This run uses the IHP SG13G2 PDK with a modified .lib file. The gates' delay, capacitance and power values were changed, so the results differ from those of the original IHP SG13G2. The other PDK files (.lef, .gds, wire RC) are unchanged.

--- config.mk ---
export PLATFORM = ihp-sg13g2
export DESIGN_NAME = debug_cmd_unit
export DESIGN_NICKNAME = d
export VERILOG_FILES = /design/src/rtl/debug_cmd_unit.sv
export SDC_FILE = /design/constraint.sdc
export NUM_CORES = 1
export LEC_CHECK = 0
export ABC_AREA = 1
export BUFFER_PORTS_ARGS = -buffer_cell sg13g2_buf_2
export CAP_MARGIN = 20
export CORE_AREA = 20 20 83 86
export DETAILED_ROUTE_END_ITERATION = 10
export DIE_AREA = 0 0 103 106
export GPL_TIMING_DRIVEN = 0
export LIB_FILES = /design/modified/sg13g2_stdcell_typ_1p20V_25C.lib
export PLACE_DENSITY = 0.87
export SYNTH_ARGS = -nofsm -noshare
export SYNTH_HDL_FRONTEND = slang
export SYNTH_SLANG_ARGS = --single-unit
--- constraint.sdc ---
create_clock -name i_clock -period 1.1 [get_ports i_clock]
set_clock_uncertainty 0.05 [all_clocks]
set_input_delay 0.165 -clock i_clock [delete_from_list [all_inputs] [get_ports i_clock]]
set_output_delay 0.165 -clock i_clock [all_outputs]
set_load 0.05 [all_outputs]
--- src/rtl/debug_cmd_unit.sv ---
// Debug command sequencer: waits for a UART sync preamble, then runs, single-steps,
// stops or resets the processor on command bytes, counting enabled cycles.
module debug_cmd_unit #(
  parameter int                     WORD_LENGTH = 8,
  parameter int                     SYNC_LEN    = 2,
  parameter logic [WORD_LENGTH-1:0] SYNC_BYTE   = 8'hFF,
  parameter int                     CC_LENGTH   = 11,
  parameter logic [WORD_LENGTH-1:0] CMD_RUN     = 8'h01,
  parameter logic [WORD_LENGTH-1:0] CMD_STEP    = 8'h02,
  parameter logic [WORD_LENGTH-1:0] CMD_STOP    = 8'h03,
  parameter logic [WORD_LENGTH-1:0] CMD_RESET   = 8'h04
) (
  input  logic                   i_clock,
  input  logic                   i_reset,
  input  logic                   i_rx_done,
  input  logic [WORD_LENGTH-1:0] i_data_rx,
  input  logic                   i_halt,
  output logic                   o_soft_reset,
  output logic                   o_enable,
  output logic [CC_LENGTH-1:0]   o_cycle_count,
  output logic [2:0]             o_state,
  output logic                   o_cmd_error
);

  typedef enum logic [2:0] {
    IDLE   = 3'd0,
    READY  = 3'd1,
    RUN    = 3'd2,
    STEP   = 3'd3,
    HALTED = 3'd4
  } state_t;

  localparam int                  SYNC_W    = $clog2(SYNC_LEN + 1);
  localparam logic [SYNC_W-1:0]   SYNC_LAST = SYNC_W'(SYNC_LEN - 1);
  localparam logic [CC_LENGTH-1:0] CC_MAX   = '1;

  state_t            state;
  state_t            state_nxt;
  logic              rx_q;
  logic              byte_evt;
  logic              is_reset_cmd;
  logic              err_nxt;
  logic              enable_nxt;
  logic [SYNC_W-1:0] sync_cnt;
  logic [SYNC_W-1:0] sync_nxt;

  // A byte is delivered on the falling edge of rx_done; rx_q is cleared by reset,
  // so a falling edge coincident with reset release cannot register as an event.
  assign byte_evt     = rx_q & ~i_rx_done;
  assign is_reset_cmd = byte_evt && (i_data_rx == CMD_RESET);

  always_comb begin
    state_nxt = state;
    err_nxt   = 1'b0;
    sync_nxt  = '0;
    case (state)
      IDLE: begin
        sync_nxt = sync_cnt;
        if (byte_evt) begin
          if (i_data_rx != SYNC_BYTE) begin
            sync_nxt = '0;
          end else if (sync_cnt == SYNC_LAST) begin
            state_nxt = READY;
            sync_nxt  = '0;
          end else begin
            sync_nxt = sync_cnt + 1'b1;
          end
        end
      end
      READY: begin
        if (byte_evt) begin
          if (i_data_rx == CMD_RUN)         state_nxt = RUN;
          else if (i_data_rx == CMD_STEP)   state_nxt = STEP;
          else if (i_data_rx == CMD_RESET)  state_nxt = IDLE;
          else if (i_data_rx != CMD_STOP)   err_nxt   = 1'b1;
        end
      end
      RUN: begin
        // Reset command outranks halt, which outranks every other command.
        if (is_reset_cmd) begin
          state_nxt = IDLE;
        end else if (i_halt) begin
          state_nxt = HALTED;
        end else if (byte_evt) begin
          if (i_data_rx == CMD_STOP) state_nxt = READY;
          else if (i_data_rx != CMD_RUN && i_data_rx != CMD_STEP) err_nxt = 1'b1;
        end
      end
      STEP: begin
        if (is_reset_cmd)  state_nxt = IDLE;
        else if (i_halt)   state_nxt = HALTED;
        else               state_nxt = READY;
      end
      HALTED: begin
        if (is_reset_cmd)  state_nxt = IDLE;
        else if (byte_evt) err_nxt   = 1'b1;
      end
      default: state_nxt = IDLE;
    endcase
  end

  assign enable_nxt = (state_nxt == RUN) || (state_nxt == STEP);
  assign o_state    = state;

  always_ff @(posedge i_clock or negedge i_reset) begin
    if (!i_reset) begin
      state         <= IDLE;
      rx_q          <= 1'b0;
      sync_cnt      <= '0;
      o_soft_reset  <= 1'b0;
      o_enable      <= 1'b0;
      o_cycle_count <= '0;
      o_cmd_error   <= 1'b0;
    end else begin
      state        <= state_nxt;
      rx_q         <= i_rx_done;
      sync_cnt     <= sync_nxt;
      o_soft_reset <= (state_nxt != IDLE);
      o_enable     <= enable_nxt;
      o_cmd_error  <= err_nxt;
      // Count tracks the enable being registered on this edge, so it already
      // includes the current enabled cycle; saturate rather than wrap.
      if (state_nxt == IDLE)
        o_cycle_count <= '0;
      else if (enable_nxt && o_cycle_count != CC_MAX)
        o_cycle_count <= o_cycle_count + 1'b1;
    end
  end

endmodule

--- ihp-sg13g2_excerpts/config.mk ---
# Excerpt of ihp-sg13g2/config.mk
# A value set with ?= is a default, which the design's own settings replace.
export DONT_USE_CELLS += \
sg13g2_lgcp_1 \
sg13g2_sighold \
sg13g2_slgcp_1 \
sg13g2_dfrbp_2
export MIN_ROUTING_LAYER    ?= Metal2
export MAX_ROUTING_LAYER    ?= Metal5
--- ihp-sg13g2_excerpts/tech.lef ---
# Excerpt of ihp-sg13g2/lef/sg13g2_tech.lef
LAYER Metal2
  TYPE ROUTING ;
  DIRECTION VERTICAL ;
  PITCH 0.48 ;
  WIDTH 0.20 ;
END Metal2
LAYER Metal3
  TYPE ROUTING ;
  DIRECTION HORIZONTAL ;
  PITCH 0.42 ;
  WIDTH 0.20 ;
END Metal3
LAYER Metal4
  TYPE ROUTING ;
  DIRECTION VERTICAL ;
  PITCH 0.48 ;
  WIDTH 0.20 ;
END Metal4
LAYER Metal5
  TYPE ROUTING ;
  DIRECTION HORIZONTAL ;
  PITCH 0.42 ;
  WIDTH 0.20 ;
END Metal5
# Excerpt of ihp-sg13g2/lef/sg13g2_stdcell.lef
SITE CoreSite
  CLASS CORE ;
  SIZE 0.48 BY 3.78 ;
END CoreSite
--- ihp-sg13g2_excerpts/setRC.tcl ---
# Excerpt of ihp-sg13g2/setRC.tcl
# Resistance in kohm and capacitance in pF, per um of wire. Final timing uses extracted values instead.
set_layer_rc -layer Metal2 -resistance 2.53519E-03 -capacitance 1.69121E-04
set_layer_rc -layer Metal3 -resistance 1.54329E-03 -capacitance 1.82832E-04
set_layer_rc -layer Metal4 -resistance 6.31424E-04 -capacitance 1.66454E-04
set_layer_rc -layer Metal5 -resistance 6.84051E-04 -capacitance 8.57431E-05
set_wire_rc -signal -resistance 2.07259E-03 -capacitance 1.73072E-04
set_wire_rc -clock -resistance 2.48603E-03 -capacitance 1.44812E-04
--- ihp-sg13g2_excerpts/modified/cells.lib ---
/* modified .lib (not the original values) */
/* Excerpt of the modified library that the flow read. It holds, for a selection of cell families,
   the type with the most instances after synthesis. Some cells of the worst setup path after
   synthesis are included. Some of that path's arcs have their delay table, with only the index
   points near the path's slews and loads. The other tables are samples, cut to their first index
   points. Everything else is left out. */
/* /design/modified/sg13g2_stdcell_typ_1p20V_25C.lib (modified) */
library (sg13g2_stdcell_typ_1p20V_25C) {
  delay_model : table_lookup;
  capacitive_load_unit (1,pf);
  leakage_power_unit : "1pW";
  time_unit : "1ns";
  voltage_unit : "1V";
  nom_voltage : 1.2;
  power_lut_template (POWER_7x7ds1) {
    variable_1 : input_transition_time;
    variable_2 : total_output_net_capacitance;
  }
  lu_table_template (TIMING_DELAY_7x7ds1) {
    variable_1 : input_net_transition;
    variable_2 : total_output_net_capacitance;
  }
  power_lut_template (passive_POWER_7x1ds1) {
    variable_1 : input_transition_time;
  }
  cell (sg13g2_a21oi_1) {
    area : 9.072;
    cell_leakage_power : 76.6996;
    pin (Y) {
      direction : "output";
      function : "!((A1*A2)+B1)";
      timing () {
        related_pin : "A1";
        timing_sense : negative_unate;
        timing_type : combinational;
        cell_rise (TIMING_DELAY_7x7ds1) {
          index_1 ("0.0186, 0.0966");
          index_2 ("0.001, 0.0234");
          values ( \
            "0.0398737, 0.151898", \
            "0.0617506, 0.179488" \
          );
        }
      }
    }
    pin (A1) {
      direction : "input";
      capacitance : 0.00198919;
    }
    pin (A2) {
      direction : "input";
      capacitance : 0.00201266;
    }
    pin (B1) {
      direction : "input";
      capacitance : 0.00189967;
    }
  }
  cell (sg13g2_buf_8) {
    area : 23.5872;
    cell_leakage_power : 678.836;
    pin (X) {
      direction : "output";
      function : "A";
      timing () {
        related_pin : "A";
        timing_sense : positive_unate;
        timing_type : combinational;
        cell_rise (TIMING_DELAY_7x7ds1) {
          index_1 ("0.0186, 0.0966");
          index_2 ("0.001, 0.1872");
          values ( \
            "0.0910688, 0.209799", \
            "0.152696, 0.273343" \
          );
        }
      }
    }
    pin (A) {
      direction : "input";
      capacitance : 0.00676697;
    }
  }
  cell (sg13g2_dfrbpq_1) {
    area : 48.9888;
    cell_leakage_power : 311.415;
    pin (Q) {
      direction : "output";
      function : "IQ";
      timing () {
        related_pin : "CLK";
        timing_sense : non_unate;
        timing_type : rising_edge;
        cell_rise (TIMING_DELAY_7x7ds1) {
          index_1 ("0.0186, 0.0966, 0.174");
          index_2 ("0.039, 0.0648");
          values ( \
            "0.272818, 0.346844", \
            "0.312228, 0.385885", \
            "0.338531, 0.412177" \
          );
        }
      }
    }
    pin (CLK) {
      direction : "input";
      capacitance : 0.00202187;
      internal_power () {
        rise_power (passive_POWER_7x1ds1) {
          index_1 ("0.0186, 0.0966, 0.174");
          values ( \
            "0.0131457, 0.012686, 0.0127174" \
          );
        }
      }
    }
    pin (D) {
      direction : "input";
      capacitance : 0.00103632;
    }
    pin (RESET_B) {
      direction : "input";
      capacitance : 0.00371326;
    }
    ff (IQ,IQN) {
      clear : "RESET_B'";
      clocked_on : "CLK";
      next_state : "D";
    }
  }
  cell (sg13g2_inv_1) {
    area : 5.4432;
    cell_leakage_power : 67.4134;
    pin (Y) {
      direction : "output";
      function : "!(A)";
      timing () {
        related_pin : "A";
        timing_sense : negative_unate;
        timing_type : combinational;
        cell_rise (TIMING_DELAY_7x7ds1) {
          index_1 ("0.0186, 0.0966");
          index_2 ("0.001, 0.0234");
          values ( \
            "0.0183026, 0.0755582", \
            "0.0354517, 0.113367" \
          );
        }
      }
    }
    pin (A) {
      direction : "input";
      capacitance : 0.00212191;
    }
  }
  cell (sg13g2_nand2_1) {
    area : 7.2576;
    cell_leakage_power : 45.4975;
    pin (Y) {
      direction : "output";
      function : "!(A*B)";
      timing () {
        related_pin : "A";
        timing_sense : negative_unate;
        timing_type : combinational;
        cell_rise (TIMING_DELAY_7x7ds1) {
          index_1 ("0.0186, 0.0966, 0.174");
          index_2 ("0.001, 0.0234");
          values ( \
            "0.0218093, 0.0833859", \
            "0.0419574, 0.124332", \
            "0.0520121, 0.156776" \
          );
        }
      }
      internal_power () {
        related_pin : "B";
        rise_power (POWER_7x7ds1) {
          index_1 ("0.0186, 0.0966");
          index_2 ("0.001, 0.0234, 0.039");
          values ( \
            "0.00235932, 0.00253777, 0.00250792", \
            "0.00217481, 0.00237313, 0.00237941" \
          );
        }
      }
    }
    pin (A) {
      direction : "input";
      capacitance : 0.00199129;
    }
    pin (B) {
      direction : "input";
      capacitance : 0.0020549;
    }
  }
  cell (sg13g2_nand2_2) {
    area : 10.8864;
    pin (Y) {
      direction : "output";
      function : "!(A*B)";
      timing () {
        related_pin : "A";
        timing_sense : negative_unate;
        timing_type : combinational;
        cell_rise (TIMING_DELAY_7x7ds1) {
          index_1 ("0.0186, 0.0966");
          index_2 ("0.001, 0.0468");
          values ( \
            "0.019627, 0.0832254", \
            "0.037413, 0.124178" \
          );
        }
        cell_fall (TIMING_DELAY_7x7ds1) {
          index_1 ("0.0186, 0.0966, 0.174, 0.3294");
          index_2 ("0.001, 0.0468");
          values ( \
            "0.0266486, 0.123348", \
            "0.0467176, 0.16309", \
            "0.058041, 0.197609", \
            "0.0732821, 0.25192" \
          );
        }
      }
    }
    pin (A) {
      direction : "input";
      capacitance : 0.00385822;
    }
    pin (B) {
      direction : "input";
      capacitance : 0.00394206;
    }
  }
  cell (sg13g2_nand3_1) {
    area : 9.072;
    pin (Y) {
      direction : "output";
      function : "!(A*B*C)";
      timing () {
        related_pin : "A";
        timing_sense : negative_unate;
        timing_type : combinational;
        cell_fall (TIMING_DELAY_7x7ds1) {
          index_1 ("0.0186, 0.0966");
          index_2 ("0.001, 0.0234, 0.039");
          values ( \
            "0.0421724, 0.173033, 0.262374", \
            "0.0666438, 0.208398, 0.298247" \
          );
        }
      }
    }
    pin (A) {
      direction : "input";
      capacitance : 0.00198704;
    }
    pin (B) {
      direction : "input";
      capacitance : 0.00207655;
    }
    pin (C) {
      direction : "input";
      capacitance : 0.00205563;
    }
  }
  cell (sg13g2_nor2_1) {
    area : 7.2576;
    cell_leakage_power : 69.6557;
    pin (Y) {
      direction : "output";
      function : "!(A+B)";
      internal_power () {
        related_pin : "B";
        rise_power (POWER_7x7ds1) {
          index_1 ("0.0186, 0.0966");
          index_2 ("0.001, 0.0234, 0.039");
          values ( \
            "0.00139557, 0.0016566, 0.00165816", \
            "0.00134345, 0.00149835, 0.00152054" \
          );
        }
      }
    }
    pin (A) {
      direction : "input";
      capacitance : 0.00215888;
    }
    pin (B) {
      direction : "input";
      capacitance : 0.00207253;
    }
  }
  cell (sg13g2_nor4_2) {
    area : 21.7728;
    pin (Y) {
      direction : "output";
      function : "!(A+B+C+D)";
      timing () {
        related_pin : "D";
        timing_sense : negative_unate;
        timing_type : combinational;
        cell_rise (TIMING_DELAY_7x7ds1) {
          index_1 ("0.0186, 0.0966, 0.174");
          index_2 ("0.001, 0.0468, 0.078");
          values ( \
            "0.0554167, 0.302523, 0.466916", \
            "0.0770181, 0.325323, 0.490351", \
            "0.0929249, 0.349624, 0.514492" \
          );
        }
      }
    }
    pin (A) {
      direction : "input";
      capacitance : 0.0040888;
    }
    pin (B) {
      direction : "input";
      capacitance : 0.00405918;
    }
    pin (C) {
      direction : "input";
      capacitance : 0.00402716;
    }
    pin (D) {
      direction : "input";
      capacitance : 0.00392912;
    }
  }
  cell (sg13g2_o21ai_1) {
    area : 9.072;
    cell_leakage_power : 139.304;
    pin (Y) {
      direction : "output";
      function : "!((A1+A2)*B1)";
      timing () {
        related_pin : "A1";
        timing_sense : negative_unate;
        timing_type : combinational;
        cell_rise (TIMING_DELAY_7x7ds1) {
          index_1 ("0.0186, 0.0966, 0.174");
          index_2 ("0.001, 0.0234");
          values ( \
            "0.0815466, 0.272825", \
            "0.116325, 0.312359", \
            "0.138938, 0.346193" \
          );
        }
      }
    }
    pin (A1) {
      direction : "input";
      capacitance : 0.00269724;
    }
    pin (A2) {
      direction : "input";
      capacitance : 0.00267248;
    }
    pin (B1) {
      direction : "input";
      capacitance : 0.0025677;
    }
  }
  cell (sg13g2_or2_2) {
    area : 10.8864;
    cell_leakage_power : 189.974;
    pin (X) {
      direction : "output";
      function : "(A+B)";
      timing () {
        related_pin : "A";
        timing_sense : positive_unate;
        timing_type : combinational;
        cell_rise (TIMING_DELAY_7x7ds1) {
          index_1 ("0.0186, 0.0966, 0.174");
          index_2 ("0.001, 0.0468, 0.078");
          values ( \
            "0.0592539, 0.122986, 0.161838", \
            "0.0962286, 0.160645, 0.199482", \
            "0.121487, 0.18781, 0.226583" \
          );
        }
      }
    }
    pin (A) {
      direction : "input";
      capacitance : 0.00184207;
    }
    pin (B) {
      direction : "input";
      capacitance : 0.00171272;
    }
  }
  cell (sg13g2_xnor2_1) {
    area : 14.5152;
    cell_leakage_power : 151.918;
    pin (Y) {
      direction : "output";
      function : "!(A^B)";
      timing () {
        related_pin : "A";
        timing_sense : non_unate;
        timing_type : combinational;
        cell_rise (TIMING_DELAY_7x7ds1) {
          index_1 ("0.0186, 0.0966");
          index_2 ("0.001, 0.0234");
          values ( \
            "0.0875777, 0.300128", \
            "0.13192, 0.351919" \
          );
        }
      }
    }
    pin (A) {
      direction : "input";
      capacitance : 0.00416012;
    }
    pin (B) {
      direction : "input";
      capacitance : 0.00376535;
    }
  }
}
Results with the modified .lib:
## The excerpt's cells in the synthesized netlist

Cells by type:

| cell | count | area of all instances (um2) |
|---|---|---|
| nand2_1 | 33 | 239.5 |
| dfrbpq_1 | 19 | 930.8 |
| nand3_1 | 17 | 154.2 |
| nor2_1 | 16 | 116.1 |
| inv_1 | 15 | 81.6 |
| nand2_2 | 6 | 65.3 |
| a21oi_1 | 6 | 54.4 |
| xnor2_1 | 2 | 29.0 |
| buf_8 | 1 | 23.6 |
| nor4_2 | 1 | 21.8 |
| or2_2 | 1 | 10.9 |
| o21ai_1 | 1 | 9.1 |
| other types (10) | 28 | 295.7 |
| all cells | 146 | 2032.1 |

## Slew, load and delay along the worst setup path after synthesis

No wires, ideal clock.

- Path type: reg-to-reg
- Launch clock arrival: 0.0000 ns

Arcs:

| cell | arc | edge in and out | input slew (ns) | load (pF) | cell delay (ns) | arrival at the output (ns) |
|---|---|---|---|---|---|---|
| dfrbpq_1 | CLK->Q | rise->rise | 0.0000 | 0.0600 | 0.3236 | 0.3236 |
| nand2_2 | B->Y | rise->fall | 0.2571 | 0.0079 | 0.0981 | 0.4217 |
| nor2b_2 | A->Y | fall->rise | 0.0686 | 0.0072 | 0.0567 | 0.4784 |
| nand2_2 | A->Y | rise->fall | 0.0503 | 0.0097 | 0.0546 | 0.5331 |
| nor2b_2 | A->Y | fall->rise | 0.0646 | 0.0077 | 0.0569 | 0.5900 |
| nand3_1 | A->Y | rise->fall | 0.0512 | 0.0141 | 0.1314 | 0.7214 |
| nor4_2 | D->Y | fall->rise | 0.1572 | 0.0112 | 0.1465 | 0.8679 |
| nand2_2 | A->Y | rise->fall | 0.1503 | 0.0038 | 0.0627 | 0.9306 |
| nand2_2 | A->Y | fall->rise | 0.0496 | 0.0213 | 0.0589 | 0.9895 |
| nand3_1 | C->Y | rise->fall | 0.0582 | 0.0020 | 0.0731 | 1.0626 |
| nand2_1 | A->Y | fall->rise | 0.0700 | 0.0010 | 0.0352 | 1.0978 |

- Arrival time: 1.0978 ns
- Required time: 0.9292 ns
- Setup slack: -0.1685 ns

Results with the modified .lib:
==> impl_metrics.json <==
{
  "status": "finished, violations left",
  "violations": "negative setup slack",
  "clock_sink_count": 19,
  "worst_skew_pair.late_latency_ps": 330,
  "num_tap_cells": 0,
  "worst_vdd_drop_uv": 5620,
  "timing.setup.critical_path_class": "flip-flop to flip-flop",
  "cpMaxStageDelayCell": "sg13g2_dfrbpq_2",
  "antenna_cells": 0,
  "critPathArrivalTime_ps": 1470,
  "worstMarginPinSlew_ps": 317,
  "routabilityCongestion": 0.498,
  "detailed_placer_s_ending_hpwl_mm": 3.28,
  "design.die.area_sq_um": 10900,
  "floorplan.initialDensity_pct": 53.8,
  "yosysWarningCount": 1,
  "dieWidth_microns": 103,
  "clk_path_buf_depth": 2,
  "postSynthCellCount": 146,
  "total_global_routing_track_utilization_pct": 7.04,
  "setup_tns_after_final_layout_ps": -2000,
  "timing.max_slew.rel_slack_pct": 87.4,
  "fanout_violations": 0,
  "routed_via_density": 5.95,
  "period_minus_slack_ps": 1320,
  "synth_sequential_area_ratio_pct": 45.8,
  "flip_flop_and_latch_count_after_synthesis": 19,
  "grt_antenna_before_repair": 0,
  "layout.core_utilization_pct": 77.5,
  "timing.critical_path.to_type": "flip-flop",
  "max_clock_freq_mhz": 760,
  "die_height_microns": 106,
  "crit_path_max_incr_delay_ps": 230,
  "p_per_area_nw_per_um2": 485,
  "crit_path_cell_trace": "nand2_2 > nor2b_2 > nand2_2 > nor2b_2 > nand3_1 > nor4_2 > nand2_2 > nand2_2 > buf_8 > nand3_1 > nand2_2",
  "grt_pass1_vias": 1267,
  "metal3RoutedLength_mm": 1.71,
  "floorplan.core_area_sq_um": 3770,
  "numPortBuffers": 28,
  "grt_total_ovfl": 0,
  "maxCapViolations": 0,
  "total_power_uw": 1420,
  "nFillCells": 140,
  "area_growth_pct": 43.9,
  "path_clk_slew_ps": 100,
  "final_max_slew_viol_count": 0,
  "hold_end": "o_state[0]",
  "grt_pass1_wl_mm": 8.27,
  "fin_crit_sh_pct": 120,
  "antenna_violating_nets_post_route": 0,
  "ioPinCount": 29,
  "r2r_start": "o_cycle_count[1]",
  "row_count": 16,
  "worst-path-max-fanout": 8,
  "whs_path_depth": 6,
  "detail_route.wirelength.metal2_mm": 2.97,
  "worst_slack_ps": -216,
  "synthesis.nets": 158,
  "via_count": 1268,
  "layout.area.seq_sq_um": 940,
  "grt_start_max_net_pins": 9,
  "worstHoldPathType": "input pin to flip-flop",
  "drtIter0Drc": 92,
  "power.leakage_uw": 0.0818,
  "count_of_endpoints_failing_setup_in_the_final_report": 12,
  "drive_gt1_share_pct": 34.7,
  "fin_nets": 224,
  "cpMostUsedCell": "sg13g2_nand2_2",
  "synth.cell_area_sq_um": 2030,
  "cp-start-kind": "flip-flop",
  "worstHoldStart": "i_halt",
  "cts.root.buffer_cell": "sg13g2_buf_2",
  "synthesis.area_per_instance_sq_um": 13.9,
  "worst_r2r_endpoint": "o_cycle_count[1]",
  "dr_wl_metal4_microns": 594,
  "grt_setup_unrepaired": "true",
  "h-tree-depth": 2,
  "final_hold_violations": 0,
  "final_design_area_no_fill_sq_um": 2920,
  "drt-total-wl_mm": 5.27,
  "detail_route.drc_violations": 0,
  "post_dp_cell_area_sq_um": 2340,
  "worst-endpoint-required_ps": 1250,
  "timing.reg2reg.setup_slack_ps": -220,
  "ff2ff_path_depth": 11,
  "cts_tree": "built",
  "cts-buffers-inserted": 5,
  "drt-wirelength-per-cell_microns": 24.7,
  "post_synth_num_cell_types": 22,
  "multiInputGateArea_sq_um": 1050,
  "detailedRoute.firstPassIterationCount": 4,
  "place_worst_setup_slack_ps": -444
}
==> state kept, by name (all words and copies together) (netlist names) <==
name / count
o_state: 3
sync_cnt: 2
o_cmd_error: 1
o_cycle_count: 11
rx_q: 1
o_soft_reset: 1
==> cells by family (layout without fill, tap and decap cells) <==
| group | count (synthesis) | in the layout | share of synthesized area (%) |
|---|---|---|---|
| and+or+nand+nor | 97 | 97 | 41.3 |
| DFF | 19 | 19 | 45.8 |
| buffers and inverters | 17 | 84 | 5.54 |
| AOI/OAI and AO/OA | 10 | 10 | 5.18 |
| xor gates and xnor gates | 3 | 3 | 2.14 |
==> cells in the final DEF, fill, tap and decap left out, types with 2 or more instances in the layout <==
cell type        synthesis  routed
sg13g2_nand3_1          17      17
sg13g2_nand2_1          33      23
sg13g2_nand2_2           6      16
sg13g2_xnor2_1           2       2
sg13g2_buf_2             0      24
sg13g2_dfrbpq_1         19      14
sg13g2_inv_1            15      16
sg13g2_buf_1             1      26
sg13g2_buf_16            0       2
sg13g2_nand3b_1          4       4
sg13g2_dfrbpq_2          0       5
sg13g2_nor3_1            6       5
sg13g2_nor2b_2           2       2
sg13g2_nor2b_1           5       5
sg13g2_nor2_2            1       4
sg13g2_buf_8             1      13
sg13g2_buf_4             0       2
sg13g2_nor2_1           16      13
sg13g2_a21oi_1           6       5
sg13g2_a21oi_2           2       3
sg13g2_nand2b_1          5       5
==> per-layer routing <==
| metal | vias up | track usage (%) | share of wire, % |
|---|---|---|---|
| Metal5 | - | 0 | 0 |
| Metal4 | 0 | 1.01 | 11 |
| Metal3 | 77 | 8.16 | 32 |
| Metal2 | 574 | 21.2 | 56 |
| Metal1 | 617 | - | - |
==> per-stage QoR <==
step / std cells / hold WS (ps)
after CTS: 211 / 109
after detailed placement: 180 / 222
after global routing: 213 / 99.9
after global placement: 174 / 206
final: 213 / 129
after floorplan: 146 / 148
==> critical path, delay by kind of cell (launching register included) <==
kind	cells	cell delay, ps
flops	1	230
simple gates	10	790
buf+inv	1	140
==> what timing repair did <==
action / 4_1_cts / 5_1_grt
hold endpoints to repair: 1 / 0
hold buffers: 1 / 0
setup endpoints to repair: 13 / 22
pin swaps: 12 / 7
setup buffers: 22 / 5
resized for setup: 29 / 22
==> worst max-delay path by stage <==
stage	end	slack [ps]	depth (start not counted)	start
4_1_cts	o_cycle_count[0]	-110	11	rx_q
2_1_floorplan	o_cycle_count[5]	-80	10	o_cycle_count[0]
3_5_place_dp	o_cycle_count[7]	-440	15	i_data_rx[6]
3_3_place_gp	o_cycle_count[9]	-140	12	i_rx_done
6_report	o_cycle_count[1]	-220	11	o_cycle_count[1]
5_1_grt	o_cycle_count[1]	-280	11	o_cycle_count[0]
==> synth_stat cells <==
master | count | share of area (%)
sg13g2_nor2_2 | 1 | 0.54
sg13g2_o21ai_1 | 1 | 0.45
sg13g2_buf_8 | 1 | 1.2
sg13g2_nor4_2 | 1 | 1.1
sg13g2_a21oi_2 | 2 | 1.4
sg13g2_nand2b_1 | 5 | 2.2
sg13g2_dfrbpq_1 | 19 | 46
sg13g2_buf_1 | 1 | 0.36
sg13g2_nand2_2 | 6 | 3.2
sg13g2_nand2_1 | 33 | 12
sg13g2_xnor2_1 | 2 | 1.4
sg13g2_a21o_1 | 1 | 0.63
sg13g2_or2_2 | 1 | 0.54
sg13g2_nor2_1 | 16 | 5.7
sg13g2_nor3_1 | 6 | 2.7
sg13g2_inv_1 | 15 | 4.0
sg13g2_nor2b_1 | 5 | 2.2
sg13g2_xor2_1 | 1 | 0.71
sg13g2_nand3_1 | 17 | 7.6
sg13g2_nand3b_1 | 4 | 2.5
sg13g2_a21oi_1 | 6 | 2.7
sg13g2_nor2b_2 | 2 | 1.3
==> layout make-up <==
cell class | instances | share of cell area, %
multi-input cells | 110 | 35.9
inverters | 15 | 2.79
clock buffers | 7 | 2.05
plain buffers | 2 | 1.61
clock inverters | 1 | 0.186
repair buffers | 59 | 25.4
flip-flops and latches | 19 | 32.1
==> power breakdown <==
part	internal, uW	total (uW)	switching (uW)
logic	36.8	74.6	37.8
clock network	112	251	138
registers	1090	1090	2.58
Power figures use the tool's default switching activity.
